## src/rtl/vga_scan_engine.sv

```systemverilog
// vga_scan_engine
//   Programmable VGA timing and framebuffer address generator. Advances only
//   on the pix_en tick, replicates each framebuffer pixel 2^SCALE times in
//   both directions, and applies a scroll offset latched at frame start. It
//   absorbs a MEM_LAT-tick memory read latency and produces 24-bit RGB either
//   by grayscale expansion of the pixel data or through a writable palette.
//
// Ports
//   clk, rst            system clock, synchronous active-high reset
//   pix_en              pixel tick; the counters and pipeline advance only when high
//   mode                0 = grayscale expansion, 1 = palette lookup
//   scroll_x/scroll_y   framebuffer offsets, sampled at frame start
//   pal_we/addr/wdata   palette write port (does not depend on pix_en)
//   address, mem_en     framebuffer read request (mem_en mirrors pix_en)
//   data                framebuffer read data, MEM_LAT ticks after address
//   hsync, vsync        sync outputs, aligned with r/g/b
//   blank_b, sync_b     high while visible / tied low
//   r, g, b             colour outputs
//   frame_start         one-clock pulse on the first tick of each frame
module vga_scan_engine #(
  parameter int H_ACTIVE = 640,
  parameter int H_FP     = 16,
  parameter int H_SYNC   = 96,
  parameter int H_BP     = 48,
  parameter int V_ACTIVE = 480,
  parameter int V_FP     = 10,
  parameter int V_SYNC   = 2,
  parameter int V_BP     = 33,
  parameter bit HS_POL   = 1'b0,
  parameter bit VS_POL   = 1'b0,
  parameter int SCALE    = 0,
  parameter int DATA_W   = 4,
  parameter int ADDR_W   = 24,
  parameter int MEM_LAT  = 1
) (
  input  logic              clk,
  input  logic              rst,
  input  logic              pix_en,
  input  logic              mode,
  input  logic [15:0]       scroll_x,
  input  logic [15:0]       scroll_y,
  input  logic              pal_we,
  input  logic [DATA_W-1:0] pal_addr,
  input  logic [23:0]       pal_wdata,
  output logic [ADDR_W-1:0] address,
  output logic              mem_en,
  input  logic [DATA_W-1:0] data,
  output logic              hsync,
  output logic              vsync,
  output logic              blank_b,
  output logic              sync_b,
  output logic [7:0]        r,
  output logic [7:0]        g,
  output logic [7:0]        b,
  output logic              frame_start
);

  localparam int unsigned H_TOTAL = H_ACTIVE + H_FP + H_SYNC + H_BP;
  localparam int unsigned V_TOTAL = V_ACTIVE + V_FP + V_SYNC + V_BP;
  localparam int unsigned FB_W    = H_ACTIVE >> SCALE;
  localparam int unsigned FB_H    = V_ACTIVE >> SCALE;
  localparam int          HC_W    = $clog2(H_TOTAL);
  localparam int          VC_W    = $clog2(V_TOTAL);
  localparam int          DEPTH   = MEM_LAT + 2;
  localparam int          PAL_N   = 1 << DATA_W;

  // Left-justify the pixel value and refill the low bits with its MSBs,
  // so all-ones expands to 0xFF.
  function automatic logic [7:0] expand(input logic [DATA_W-1:0] d);
    logic [7:0] e;
    e = '0;
    for (int i = 0; i < 8; i++) e[7-i] = d[DATA_W-1-(i % DATA_W)];
    return e;
  endfunction

  // Offset modulo n using at most one subtraction; anything >= 2n clamps to 0.
  function automatic logic [15:0] wrap_scroll(input logic [15:0] v, input int unsigned n);
    logic [31:0] w;
    w = 32'(v);
    if (w < n)          return v;
    else if (w < 2 * n) return 16'(w - n);
    else                return '0;
  endfunction

  logic [HC_W-1:0]   hc_q, hc_d;
  logic [VC_W-1:0]   vc_q, vc_d;
  logic [15:0]       sx_q, sy_q, sx_d, sy_d;
  logic [ADDR_W-1:0] address_q, address_d;
  logic [2:0]        pipe_q [DEPTH];   // {active, hs_raw, vs_raw}
  logic [23:0]       rgb_q, rgb_d;
  logic              frame_start_q;
  logic [23:0]       pal_q [PAL_N];

  logic        active, hs_raw, vs_raw, at_origin;
  logic [31:0] hc32, vc32, px, py, addr32;

  always_comb begin
    hc32      = 32'(hc_q);
    vc32      = 32'(vc_q);
    active    = (hc32 < H_ACTIVE) && (vc32 < V_ACTIVE);
    hs_raw    = (hc32 >= H_ACTIVE + H_FP) && (hc32 < H_ACTIVE + H_FP + H_SYNC) ? HS_POL : !HS_POL;
    vs_raw    = (vc32 >= V_ACTIVE + V_FP) && (vc32 < V_ACTIVE + V_FP + V_SYNC) ? VS_POL : !VS_POL;
    at_origin = pix_en && (hc_q == '0) && (vc_q == '0);

    // The first pixel of a frame must already use the freshly latched scroll.
    sx_d = at_origin ? wrap_scroll(scroll_x, FB_W) : sx_q;
    sy_d = at_origin ? wrap_scroll(scroll_y, FB_H) : sy_q;

    px = (hc32 >> SCALE) + 32'(sx_d);
    if (px >= FB_W) px = px - FB_W;
    py = (vc32 >> SCALE) + 32'(sy_d);
    if (py >= FB_H) py = py - FB_H;
    addr32    = py * FB_W + px;
    address_d = active ? addr32[ADDR_W-1:0] : address_q;

    hc_d = hc_q + 1'b1;
    vc_d = vc_q;
    if (hc32 == H_TOTAL - 1) begin
      hc_d = '0;
      vc_d = (vc32 == V_TOTAL - 1) ? '0 : vc_q + 1'b1;
    end

    // pipe_q[MEM_LAT] carries the visibility of the pixel whose data is on the bus now.
    if (!pipe_q[MEM_LAT][2]) rgb_d = '0;
    else if (mode)           rgb_d = pal_q[data];
    else                     rgb_d = {3{expand(data)}};
  end

  always_ff @(posedge clk) begin
    if (rst) begin
      hc_q          <= '0;
      vc_q          <= '0;
      sx_q          <= '0;
      sy_q          <= '0;
      address_q     <= '0;
      rgb_q         <= '0;
      frame_start_q <= 1'b0;
      for (int i = 0; i < DEPTH; i++) pipe_q[i] <= {1'b0, !HS_POL, !VS_POL};
      for (int i = 0; i < PAL_N; i++) pal_q[i] <= {3{expand(DATA_W'(i))}};
    end else begin
      frame_start_q <= at_origin;
      if (pix_en) begin
        hc_q      <= hc_d;
        vc_q      <= vc_d;
        sx_q      <= sx_d;
        sy_q      <= sy_d;
        address_q <= address_d;
        rgb_q     <= rgb_d;
        pipe_q[0] <= {active, hs_raw, vs_raw};
        for (int i = 1; i < DEPTH; i++) pipe_q[i] <= pipe_q[i-1];
      end
      if (pal_we) pal_q[pal_addr] <= pal_wdata;
    end
  end

  assign address    = address_q;
  assign mem_en     = pix_en;
  assign hsync      = pipe_q[DEPTH-1][1];
  assign vsync      = pipe_q[DEPTH-1][0];
  assign blank_b    = pipe_q[DEPTH-1][2];
  assign sync_b     = 1'b0;
  assign {r, g, b}  = rgb_q;
  assign frame_start = frame_start_q;

endmodule

```

## config.mk

```make
export PLATFORM = asap7
export DESIGN_NAME = vga_scan_engine
export DESIGN_NICKNAME = d
export VERILOG_FILES = /design/src/rtl/vga_scan_engine.sv
export SDC_FILE = /design/constraint.sdc
export NUM_CORES = 1
export LEC_CHECK = 0
export ABC_CLOCK_PERIOD_IN_PS = 1240
export CORE_ASPECT_RATIO = 1.25
export CORE_MARGIN = 1.5
export CORE_UTILIZATION = 40
export CORNER = BC
export CTS_BUF_LIST = BUFx2_ASAP7_75t_R
export DETAILED_ROUTE_END_ITERATION = 10
export DONT_BUFFER_PORTS = 1
export SYNTH_ARGS = -nofsm -noshare
export SYNTH_HDL_FRONTEND = slang
export SYNTH_SLANG_ARGS = --single-unit
```

## constraint.sdc

```tcl
# times in ps, capacitances in fF
create_clock -name clk -period 1240 [get_ports clk]
set_clock_uncertainty 20 [all_clocks]
set_input_delay 186 -clock clk [delete_from_list [all_inputs] [get_ports clk]]
set_output_delay 186 -clock clk [all_outputs]
set_load 2 [all_outputs]
```

### Yosys cells after proc, flatten, opt, wreduce, memory -nomap -nowiden

Memories as Yosys holds them, arrays and structs flattened.
Cells that the tools add are included.

| storage, ports and cells | value |
|---|---|
| memory bits (writable) | 393 |
| bits in read-only memories | 0 |
| bits in latches | 0 |
| output and inout port bits | 54 |
| bits of input ports | 69 |
| register bits | 101 |
| memories | 2 |

Memories:

| memory | depth | bits a word | rd ports | clocked after Yosys merged registers in | write ports | line | RTL |
|---|---|---|---|---|---|---|---|
| pal_q | 16 | 24 | 1 | 0 | 16 | 92 | `logic [23:0] pal_q [PAL_N];` |
| pipe_q | 3 | 3 | 3 | 0 | 3 | 89 | `logic [2:0] pipe_q [DEPTH];` |

| cells by class | value |
|---|---|
| add/sub/neg operators | 9 |
| bitwise gates (word level) | 3 |
| multiply operators | 1 |
| shift-type cells | 0 |
| equal/unequal tests | 2 |
| magnitude comparators | 12 |
| muxes and demuxes | 28 |
| reduce and logical (&&, ||, !) cells | 10 |
| divide/modulo/power cells | 0 |

Operators by type and width:

| cell | number |
|---|---|
| 16-bit two-way mux | 6 |
| 24-bit two-way mux | 4 |
| 10-bit by 16-bit adder with 17-bit output | 2 |
| 16-bit by 10-bit < comparator with 1-bit output, second input constant | 2 |
| 32-bit by 3-bit multiplier with 17-bit output, second input constant | 1 |
| 32-bit two-way mux | 1 |
| 24-bit adder | 1 |
| 24-bit OR reduction | 1 |
| 10-bit by 1-bit adder with 10-bit output, second input constant | 2 |
| 10-bit == test, second input constant | 2 |
| 10-bit zero test | 2 |
| 10-bit < comparator, second input constant | 2 |
| 10-bit by 9-bit < comparator with 1-bit output, second input constant | 2 |
| 10-bit two-way mux | 2 |
| 17-bit by 10-bit subtractor with 18-bit output, second input constant | 1 |
| 17-bit by 9-bit subtractor with 18-bit output, second input constant | 1 |
| 17-bit by 10-bit >= comparator with 1-bit output, second input constant | 1 |
| 17-bit by 9-bit >= comparator with 1-bit output, second input constant | 1 |
| 16-bit by 11-bit < comparator with 1-bit output, second input constant | 1 |
| 16-bit by 9-bit < comparator with 1-bit output, second input constant | 1 |
| 16-bit by 10-bit subtractor with 16-bit output, second input constant | 1 |
| 16-bit by 9-bit subtractor with 16-bit output, second input constant | 1 |
| 1-bit two-way mux | 11 |
| 10-bit >= comparator, second input constant | 1 |
| other kinds (6) | 15 |

### Longest topological paths before layout

Gate-level depths: netlist of run 1.

| logic depth | value |
|---|---|
| word-level depth | 9 |
| gate-level depth with buffers | 36 |

### Worst setup path after synthesis of run 1

Ideal clock, no wire load.

| path | value |
|---|---|
| path type | input port to flip-flop |
| start point | input port pix_en |
| end point | register address_q[19] (netlist: address[19]) |
| cell stages on the path | 36 |
| path buffers | 5 |
| required time | 1,204.8 ps |
| path slack | 302.0 ps |
| arrival time | 902.8 ps |
| cell sequence | BUFx3 > AND4x1 > AND4x1 > BUFx6f > BUFx12f > BUFx3 > BUFx4f > AND5x1 > AOI211x1 > OR4x1 > AO21x1 > AO211x2 > AND2x2 > FAx1 > XOR2x2 > OA21x2 > OA21x2 > OA21x2 > AND2x2 > AND2x2 > XNOR2x2 > AND2x2 > FAx1 > INVx1 > OA21x2 > AO221x1 > MAJx2 > MAJx2 > MAJx2 > MAJx2 > MAJx2 > AO21x1 > MAJx2 > AND3x1 > XOR2x2 > OA211x2 |

| between the ends | value |
|---|---|
| longest elaborated chain between the ends | 8 |
| elaborated cells on any way between the ends | 15 |

RTL lines:

| item | line | RTL |
|---|---|---|
| start, declared | 38 | `input logic pix_en,` |
| 1-bit logical AND (2 in series) | 103 | `at_origin = pix_en && (hc_q == '0) && (vc_q == '0);` |
| 16-bit two-way mux | 107 | `sy_d = at_origin ? wrap_scroll(scroll_y, FB_H) : sy_q;` |
| 10-bit by 16-bit adder with 17-bit output | 111 | `py = (vc32 >> SCALE) + 32'(sy_d);` |
| 17-bit by 9-bit subtractor with 18-bit output / 17-bit by 9-bit >= comparator with 1-bit output (equally long branches) | 112 | `if (py >= FB_H) py = py - FB_H;` |
| 32-bit two-way mux | 112 |  |
| 32-bit by 3-bit multiplier with 17-bit output | 113 | `addr32 = py * FB_W + px;` |
| 24-bit adder | 113 |  |
| end signal, assigned | 147 | `address_q <= address_d;` |
| end, declared | 88 | `logic [ADDR_W-1:0] address_q, address_d;` |

Several ways; a longest one is shown, not always the timed one.
A chain may end at the register's enable or synchronous reset.

### Final worst setup path of run 1

Same ends and word-level chain as after synthesis.

==> metrics, run 1 <==
Final setup viols 0; Critical Path AT a little under 1000 ps; drt drc 0; Power Dens Cells 2760 nW/um^2; sw frac around 28%; FP Rows between 100 and 150; Synth Flop Type DFFHQNx1; die area ~1200 sq um; worst skew pair latency 94 ps; I/O pin cnt about 120; Pleak roughly 280 nW; Worst-path clk slew ~15 ps; Period minus WS final between 900 and 1000 ps; via count approximately 30000; Fin Setup TNS 0 ps; Post-Syn Area per Cell approximately 0.12 sq um; first-pass GRT wire length about 16000 um; sequential share of the synthesized area between 30% and 40%; cell-internal power approximately 0.83 mW; Synth cell types 52; fmax 1090 MHz; RSZ-0062 raised after global routing no; Mapped Cells about 3400; P_sw around 0.33 mW; Design Power about 1.2 mW; Yosys Warn Count 1; synthesis-stage register bit count around 490; layout overhead on the synthesized area 0.381%; GPL Wtd Cong roughly 0.57; power share of the combinational group 14.1%; Post-Syn Area about 420 sq um; Final Hold Fails 0; worst-margin pin slew around 350 ps; hold slack 17.4 ps; Post-DP HPWL slightly below 7000 um; max_cap viols 0; run status finished, violations left; slowest stage cell, crit path NAND2x1; DR pass1 iterations 5; syn nets between 3000 and 4000; Flop pwr share around 54%; largest net degree at the start of global routing ~360; routed len/inst around 3 um; Iter 0 DRT Violations between 700 and 800; Crit path top cell by count MAJx2; required time of the critical path around 1300 ps; CP max stage delay about 88 ps; Core ar. about 1000 sq um; HP Class reg -> reg; Clk pwr share 31.9%; peak supply drop approximately 0.67 mV; # H-tree levels 3; cell taking the most area after synthesis DFFHQNx1; critical path peak fanout 30; postcts setup bufs 0; IO buf count 0; total wire length between 10000 and 15000 um; Post-CTS Resized 0; grt total ovfl 0; cts hold-fix bufs 0; failing checks max-slew violations; Slew headroom -9.36%; overall global routing resource usage approximately a tenth; Synth area leaders DFFHQNx1 (35%), OA21x2 (11%), OR3x1 (6.3%), OAI21x1 (5.3%), NAND2x1 (5.0%); CTS tree done; Die Ht approximately 39 um; Max clock buf depth 3; initial core utilization 40.3%; nets between 3000 and 4000; Vias/cell 8.33; max-slew violation count 33; Die Width 31.9 um; vias in the first global route around 26000; pre-CTS WS 236 ps; kind of critical path in -> reg; fin crit share 73.9%; CTS sink cnt 494; final worst slack roughly 320 ps; diode count 0; Root Buffer BUFx2; Detail Route Antenna Nets 0; async set-reset flop share out of synthesis 0%; startpoint type of the worst setup path input port; critical path capture point type flip-flop; share of layout cells above drive strength 1 between 30% and 40%; number of CTS-inserted buffers 87; post-synth top area share between 30% and 40%
## cells by family after synthesis
logic type / synth area share [%]
other: 0.0105
DFF: 34.5
xor gates and xnor gates: 3.54
and+or+nand+nor: 20.1
adders and majority gates: 1.05
buffers and inverters: 9.31
AOI/OAI and AO/OA: 31.5
## critical path, delay by kind of cell
family	cells	cell delay, ps
AOI/OAI and AO/OA	8	206
adders and majority gates	8	221
and+or+nand+nor	8	273
buffers and inverters	2	28
xor gates and xnor gates	2	49
## Yosys cell counts (28+ instances only)
cell and count:
DFFHQNx1 494, OA21x2 454, INVx1 398, OR3x1 302, BUFx2 257, NAND2x1 240
AO21x1 212, OAI21x1 189, OA211x2 163, AND2x2 111, NOR2x1 81, XNOR2x2 64
AND3x1 57, OR2x2 53, AO32x1 31, AOI21x1 31, AO221x1 28
## power by group through the flow
stage,clock network [mW],registers [mW],logic [mW]
after floorplan,0,0.647,0.163
after global placement,0,0.649,0.150
after detailed placement,0,0.649,0.150
after CTS,0.372,0.625,0.151
after global routing,0.397,0.625,0.169
final,0.369,0.625,0.163
## flip-flops by register name, indices dropped and copies added (netlist names)
signal	cells
pal_q	384
address	24
rgb_q	24
sx_q	16
sy_q	16
hc_q	10
vc_q	10
pipe_q	9
frame_start	1
## area by class of cell
| class | count | area (sq um) |
|---|---|---|
| inverters | 398 | 17.4 |
| fillers | 5169 | 617 |
| clock buffers | 120 | 8.75 |
| multi-input cells | 2238 | 234 |
| well taps | 333 | 9.71 |
| tie cells | 1 | 0.0437 |
| flip-flops and latches | 494 | 144 |
| clock inverters | 23 | 1.97 |
| repair buffers | 18 | 2.57 |
## path summary, 6_finish.rpt
path                 endpoint      from  slack, ps  cells after the start
setup / recovery  address[19]    pix_en        324                     28
hold / removal       sx_q[10]  sx_q[10]         17                      1
setup reg to reg  address[19]   hc_q[7]        342                     28
hold reg to reg      sx_q[10]  sx_q[10]         17                      1
## routing by layer
metal | vias up | wire length, um | share of wire (%) | track usage [%]
M1 | 11400 | - | - | -
M2 | 17100 | 3890 | 36 | 21.4
M3 | 1504 | 5640 | 52 | 22.2
M4 | 262 | 978 | 8.9 | 3.03
M5 | 10 | 399 | 3.7 | 2.64
M6 | 0 | 26 | 0.24 | 0.199
M7 | - | 0 | 0 | 0
## per-stage QoR
| stage | instance area (sq um) | util [%] | std cells |
|---|---|---|---|
| finish | 419 | 40.5 | 3625 |
| global route | 419 | 40.5 | 3625 |
| CTS | 418 | 40.3 | 3622 |
| detailed placement | 407 | 39.3 | 3479 |
| global placement | 407 | 39.3 | 3479 |
| floorplan | 417 | - | 3413 |
## cells in the final DEF (no fill, tap or decap), drive strengths merged, types with 8 or more instances in the layout
cell type,instances
AND5,10
BUF,138
XNOR2,66
MAJ,21
OR2,53
XOR2,26
AND3,58
AO221,30
AO32,32
OA21,454
AND2,112
AO21,212
OR3,303
OA211,163
AOI211,18
NOR2,81
OR4,27
AND4,27
DFFHQN,494
OAI21,189
NAND2,240
INV,419
FA,8
AOI21,31
OA31,8
AO211,12
Power figures use the tool's default switching activity.
==> run 2: changes to the inputs <==
--- a/config.mk
+++ b/config.mk
@@ -5,7 +5,7 @@
 export SDC_FILE = /design/constraint.sdc
 export NUM_CORES = 1
 export LEC_CHECK = 0
-export ABC_CLOCK_PERIOD_IN_PS = 1240
+export ABC_CLOCK_PERIOD_IN_PS = 925
 export CORE_ASPECT_RATIO = 1.25
 export CORE_MARGIN = 1.5
 export CORE_UTILIZATION = 40
==> constraint.sdc (replaced) <==
# times in ps, capacitances in fF
create_clock -name clk -period 925 [get_ports clk]
set_clock_uncertainty 20 [all_clocks]
set_input_delay 138.75 -clock clk [delete_from_list [all_inputs] [get_ports clk]]
set_output_delay 138.75 -clock clk [all_outputs]
set_load 2 [all_outputs]
==> metrics, run 2 (synthesis gave the netlist of run 1 again) <==
die area roughly 1200 sq um; Critical Path AT slightly below 900 ps; Layout fillers around 5100; drt drc 0; Die Ht 39.1 um; routed length on M4 approximately 900 um; grt total ovfl 0; Flop pwr share between 50% and 60%; Period minus WS final around 820 ps; CTS tree done; critical path peak fanout 27; worst skew pair latency a little under 90 ps; Worst R2R Path Depth 27; diode count 0; fin crit share between 80% and 90%; Vias/cell slightly above 8; share of layout cells above drive strength 1 between 30% and 40%; vias in the first global route between 20000 and 30000; postcts setup bufs 0; CP endpoint address[23]; M2 WL 3870 um; Clk pwr share 31.1%; reg2reg end address[23]; Max clock buf depth 3; startpoint type of the worst setup path flip-flop; CP max stage delay slightly below 70 ps; power share of the combinational group roughly 14%; M3 wire length roughly 5700 um; Largest register FFs approximately 380; max_cap viols 0; required time of the critical path just under 1000 ps; Fin Setup TNS 0 ps; Iter 0 DRT Violations roughly 660; peak supply drop 0.893 mV; max-slew violation count 0; GPL Wtd Cong 0.573; DR pass1 iterations 4; Power Dens Cells between 3000 and 4000 nW/um^2; reg2reg start hc_q[7]; cell-internal power 1.10 mW; FP Rows between 100 and 150; Post-DP HPWL just under 7000 um; Detail Route Antenna Nets 0; Die Width between 30 and 40 um; fmax ~1200 MHz; r2r setup slk just over 100 ps; first-pass GRT wire length between 15000 and 20000 um; register area 144 sq um; kind of critical path reg -> reg; run status finished clean; Slew headroom 6.75%; RSZ-0062 raised after global routing no; cts hold-fix bufs 0; CTS sink cnt about 500; hold slack 17.4 ps; via count between 20000 and 30000; hold depth 1; sw frac about 28%; I/O pin cnt around 120; Final setup viols 0; # H-tree levels 3; Worst-path clk slew 20 ps; HP Class reg -> reg; layout overhead on the synthesized area 0.346%; Design Power roughly 1.5 mW; Post-CTS Resized 0; Pleak 281 nW; total wire length 10900 um; slowest stage cell, crit path DFFHQNx1; P_sw ~0.44 mW; Final Non-Filler Cells 3623; Root Buffer BUFx2; area of the multi-input gates roughly 230 sq um; min-delay src sy_q[10]; crit path from hc_q[7]; commonest cells after routing, fill and taps aside DFFHQNx1 (494), OA21x2 (454), INVx1 (396), OR3x1 (301), NAND2x1 (240); Cells after DPL approximately 3500; final non-filler cell area 419 sq um; Most flops, register pal_q; nets 3321; IO buf count 0; routed len/inst around 3.0 um; overall global routing resource usage 10.2%; Final Hold Fails 0; Placement Cell Area approximately 400 sq um; worst-margin pin slew around 300 ps; most common cell after layout, fill and taps aside DFFHQNx1; initial core utilization approximately 40%; Core ar. around 1000 sq um; number of CTS-inserted buffers 86; largest net degree at the start of global routing 358; critical path capture point type flip-flop
==> run 2: cell types whose count changed in the layout (fill, tap and decap cells not counted), sizes merged <==
cell	delta
BUF	+3
INV	-3
CKINVDC	-2
==> run 2: per-stage QoR <==
step	setup WS, ps	util, %
5_1_grt	78.1	40.4
3_3_place_gp	43.6	39.4
6_report	102	40.4
3_5_place_dp	41.0	39.4
2_1_floorplan	34.3	-
4_1_cts	106	40.3
==> run 2: metal layers <==
| metal | track usage [%] | up-vias |
|---|---|---|
| M3 | 22.7 | 1461 |
| M2 | 21.3 | 16800 |
| M1 | - | 11400 |
| M7 | 0 | - |
| M4 | 2.60 | 245 |
| M6 | 0.194 | 2 |
| M5 | 2.61 | 10 |
==> run 2: worst min path at each step <==
stage	to	slack, ps
global placement	sy_q[10]	17
detailed placement	sx_q[10]	17
global route	pal_q[1][12]	17
finish	sy_q[10]	17
CTS	sx_q[10]	17
floorplan	pipe_q[0][2]	15
==> run 2: cell type report <==
| cell class | instances | share of cell area (%) |
|---|---|---|
| inverters | 398 | 4.16 |
| repair buffers | 25 | 0.843 |
| multi-input cells | 2238 | 56.0 |
| well taps | 333 | 2.32 |
| clock buffers | 116 | 2.02 |
| flip-flops and latches | 494 | 34.4 |
| tie cells | 1 | 0.0104 |
| clock inverters | 18 | 0.275 |
==> run 2: power groups by stage <==
stage                     sequential (mW)  clock (mW)  combinational [mW]
after floorplan                     0.868           0               0.218
after global placement              0.870           0               0.202
after detailed placement            0.870           0               0.202
after CTS                           0.838       0.482               0.202
after global routing                0.838       0.512               0.230
final                               0.838       0.478               0.222
==> run 2: worst max-delay path: cells and delay by family (launching register included) <==
family / cells / cell delay (ps)
AND/OR/NAND/NOR: 10 / 292
AO/OA/AOI/OAI: 10 / 229
adder cells (fa/ha/maj): 4 / 112
flip-flops: 1 / 69
buffers and inverters: 2 / 46
XOR/XNOR: 1 / 30
==> run 3: changes to the inputs <==
--- a/config.mk
+++ b/config.mk
@@ -6,6 +6,8 @@
 export NUM_CORES = 1
 export LEC_CHECK = 0
 export ABC_CLOCK_PERIOD_IN_PS = 925
+export CELL_PAD_IN_SITES_DETAIL_PLACEMENT = 0
+export CELL_PAD_IN_SITES_GLOBAL_PLACEMENT = 1
 export CORE_ASPECT_RATIO = 1.25
 export CORE_MARGIN = 1.5
 export CORE_UTILIZATION = 40
@@ -13,6 +15,8 @@
 export CTS_BUF_LIST = BUFx2_ASAP7_75t_R
 export DETAILED_ROUTE_END_ITERATION = 10
 export DONT_BUFFER_PORTS = 1
+export MAX_ROUTING_LAYER = M5
+export PLACE_DENSITY_LB_ADDON = 0.1
 export SYNTH_ARGS = -nofsm -noshare
 export SYNTH_HDL_FRONTEND = slang
 export SYNTH_SLANG_ARGS = --single-unit
==> metrics, run 3 (synthesis gave the netlist of run 1 again) <==
run status finished, violations left; failing checks max-slew violations; CTS tree done; Power Dens Cells between 3000 and 4000 nW/um^2; Cells after DPL around 3500; Final Hold Fails 0; worst-margin pin slew approximately 350 ps; HP Class reg -> reg; largest net degree at the start of global routing 358; Worst-path clk slew slightly below 20 ps; vias in the first global route 26900; CTS sink cnt ~490; Core ar. about 1000 sq um; die area between 1000 and 1500 sq um; Die Width about 32 um; routed len/inst around 3.2 um; kind of critical path reg -> reg; startpoint type of the worst setup path flip-flop; Post-CTS Resized 0; Die Ht 39.1 um; Max clock buf depth 3; GPL Wtd Cong ~0.65; fmax approximately 1200 MHz; Layout fillers about 5200; crit path from hc_q[5]; Crit path top cell by count XNOR2x2; slowest stage cell, crit path DFFHQNx1; I/O pin cnt 123; FP Rows 133; via count roughly 30000; CP max stage delay between 60 and 70 ps; Largest register FFs between 300 and 400; IO buf count 0; total wire length 11800 um; worst skew pair latency a little over 90 ps; share of layout cells above drive strength 1 33.9%; Detail Route Antenna Nets 0; area of the multi-input gates between 200 and 250 sq um; Post-DP HPWL ~7400 um; Pleak between 200 and 300 nW; critical path peak fanout 15; register area 144 sq um; max_cap viols 0; # H-tree levels 3; Core Util, Final between 40% and 50%; peak supply drop ~0.93 mV; Root Buffer BUFx2; Final Non-Filler Cells around 3600; commonest cells after routing, fill and taps aside DFFHQNx1 (494), OA21x2 (454), INVx1 (396), OR3x1 (301), NAND2x1 (240); cts hold-fix bufs 0; drt drc 0; reg2reg start hc_q[5]; Vias/cell ~8.4; first-pass GRT wire length approximately 17000 um; Fin Setup TNS 0 ps; postcts setup bufs 0; most common cell after layout, fill and taps aside DFFHQNx1; critical path capture point type flip-flop; Slew headroom -8.31%; fin crit share 89.9%; overall global routing resource usage 14.4%; nets ~3300; Critical Path AT about 900 ps; initial core utilization about 40%; Iter 0 DRT Violations between 600 and 700; number of CTS-inserted buffers 90; required time of the critical path 984 ps; layout overhead on the synthesized area 0.646%; RSZ-0062 raised after global routing no; DR pass1 iterations 4; Most flops, register pal_q; grt total ovfl 0; max-slew violation count 21; diode count 0; Final setup viols 0; Period minus WS final 832 ps; min-delay src pipe_q[0][2]
==> run 3: cell types whose count changed in the layout (fill, tap and decap cells not counted), sizes merged <==
| cell | delta |
|---|---|
| INV | +11 |
| BUF | +13 |
==> run 3: area by class of cell <==
| class | instances | share of cell area, % |
|---|---|---|
| Timing Repair Buffer | 22 | 0.722 |
| Inverter | 398 | 4.15 |
| Clock buffer | 132 | 2.29 |
| Tie cell | 1 | 0.0104 |
| Tap cell | 333 | 2.31 |
| Clock inverter | 29 | 0.413 |
| Multi-Input combinational cell | 2238 | 55.8 |
| Sequential cell | 494 | 34.3 |
==> run 3: worst max-delay path, delay by kind of cell (launching register included) <==
family	cells	cell delay, ps
adder cells (fa/ha/maj)	3	65
AND/OR/NAND/NOR	12	400
AO/OA/AOI/OAI	7	158
flip-flops	1	66
XOR/XNOR	3	82
buffers and inverters	1	14
==> run 3: final timing paths <==
path	end	slack (ps)	depth (start not counted)
max reg2reg	address[22]	93	26
min reg2reg	pipe_q[0][2]	15	1
max	address[22]	93	26
min	pipe_q[0][2]	15	1
==> run 3: per-layer routing <==
| layer | GRT usage (%) | wire [um] | vias to the layer above | part of all wire, % |
|---|---|---|---|---|
| M6 | - | 0 | 0 | 0 |
| M2 | 22.7 | 4240 | 17400 | 36 |
| M3 | 25.1 | 6290 | 1453 | 53 |
| M5 | 2.37 | 352 | 0 | 3.0 |
| M4 | 2.86 | 911 | 258 | 7.7 |
| M1 | - | - | 11400 | - |
| M7 | - | 0 | - | 0 |
==> run 3: power by group <==
group / switching [mW] / internal (mW)
clock: 0.326 / 0.195
sequential: 0.0116 / 0.826
combinational: 0.113 / 0.106
==> run 3: per-stage QoR <==
step	setup WS (ps)	hold WS, ps	power [mW]	cell area (sq um)
6_report	93.3	15.2	1.58	420
3_5_place_dp	31.8	15.7	1.07	407
5_1_grt	72.4	14.5	1.63	420
3_3_place_gp	35.2	15.7	1.07	407
2_1_floorplan	34.3	14.5	1.09	417
4_1_cts	99.0	15.7	1.57	419
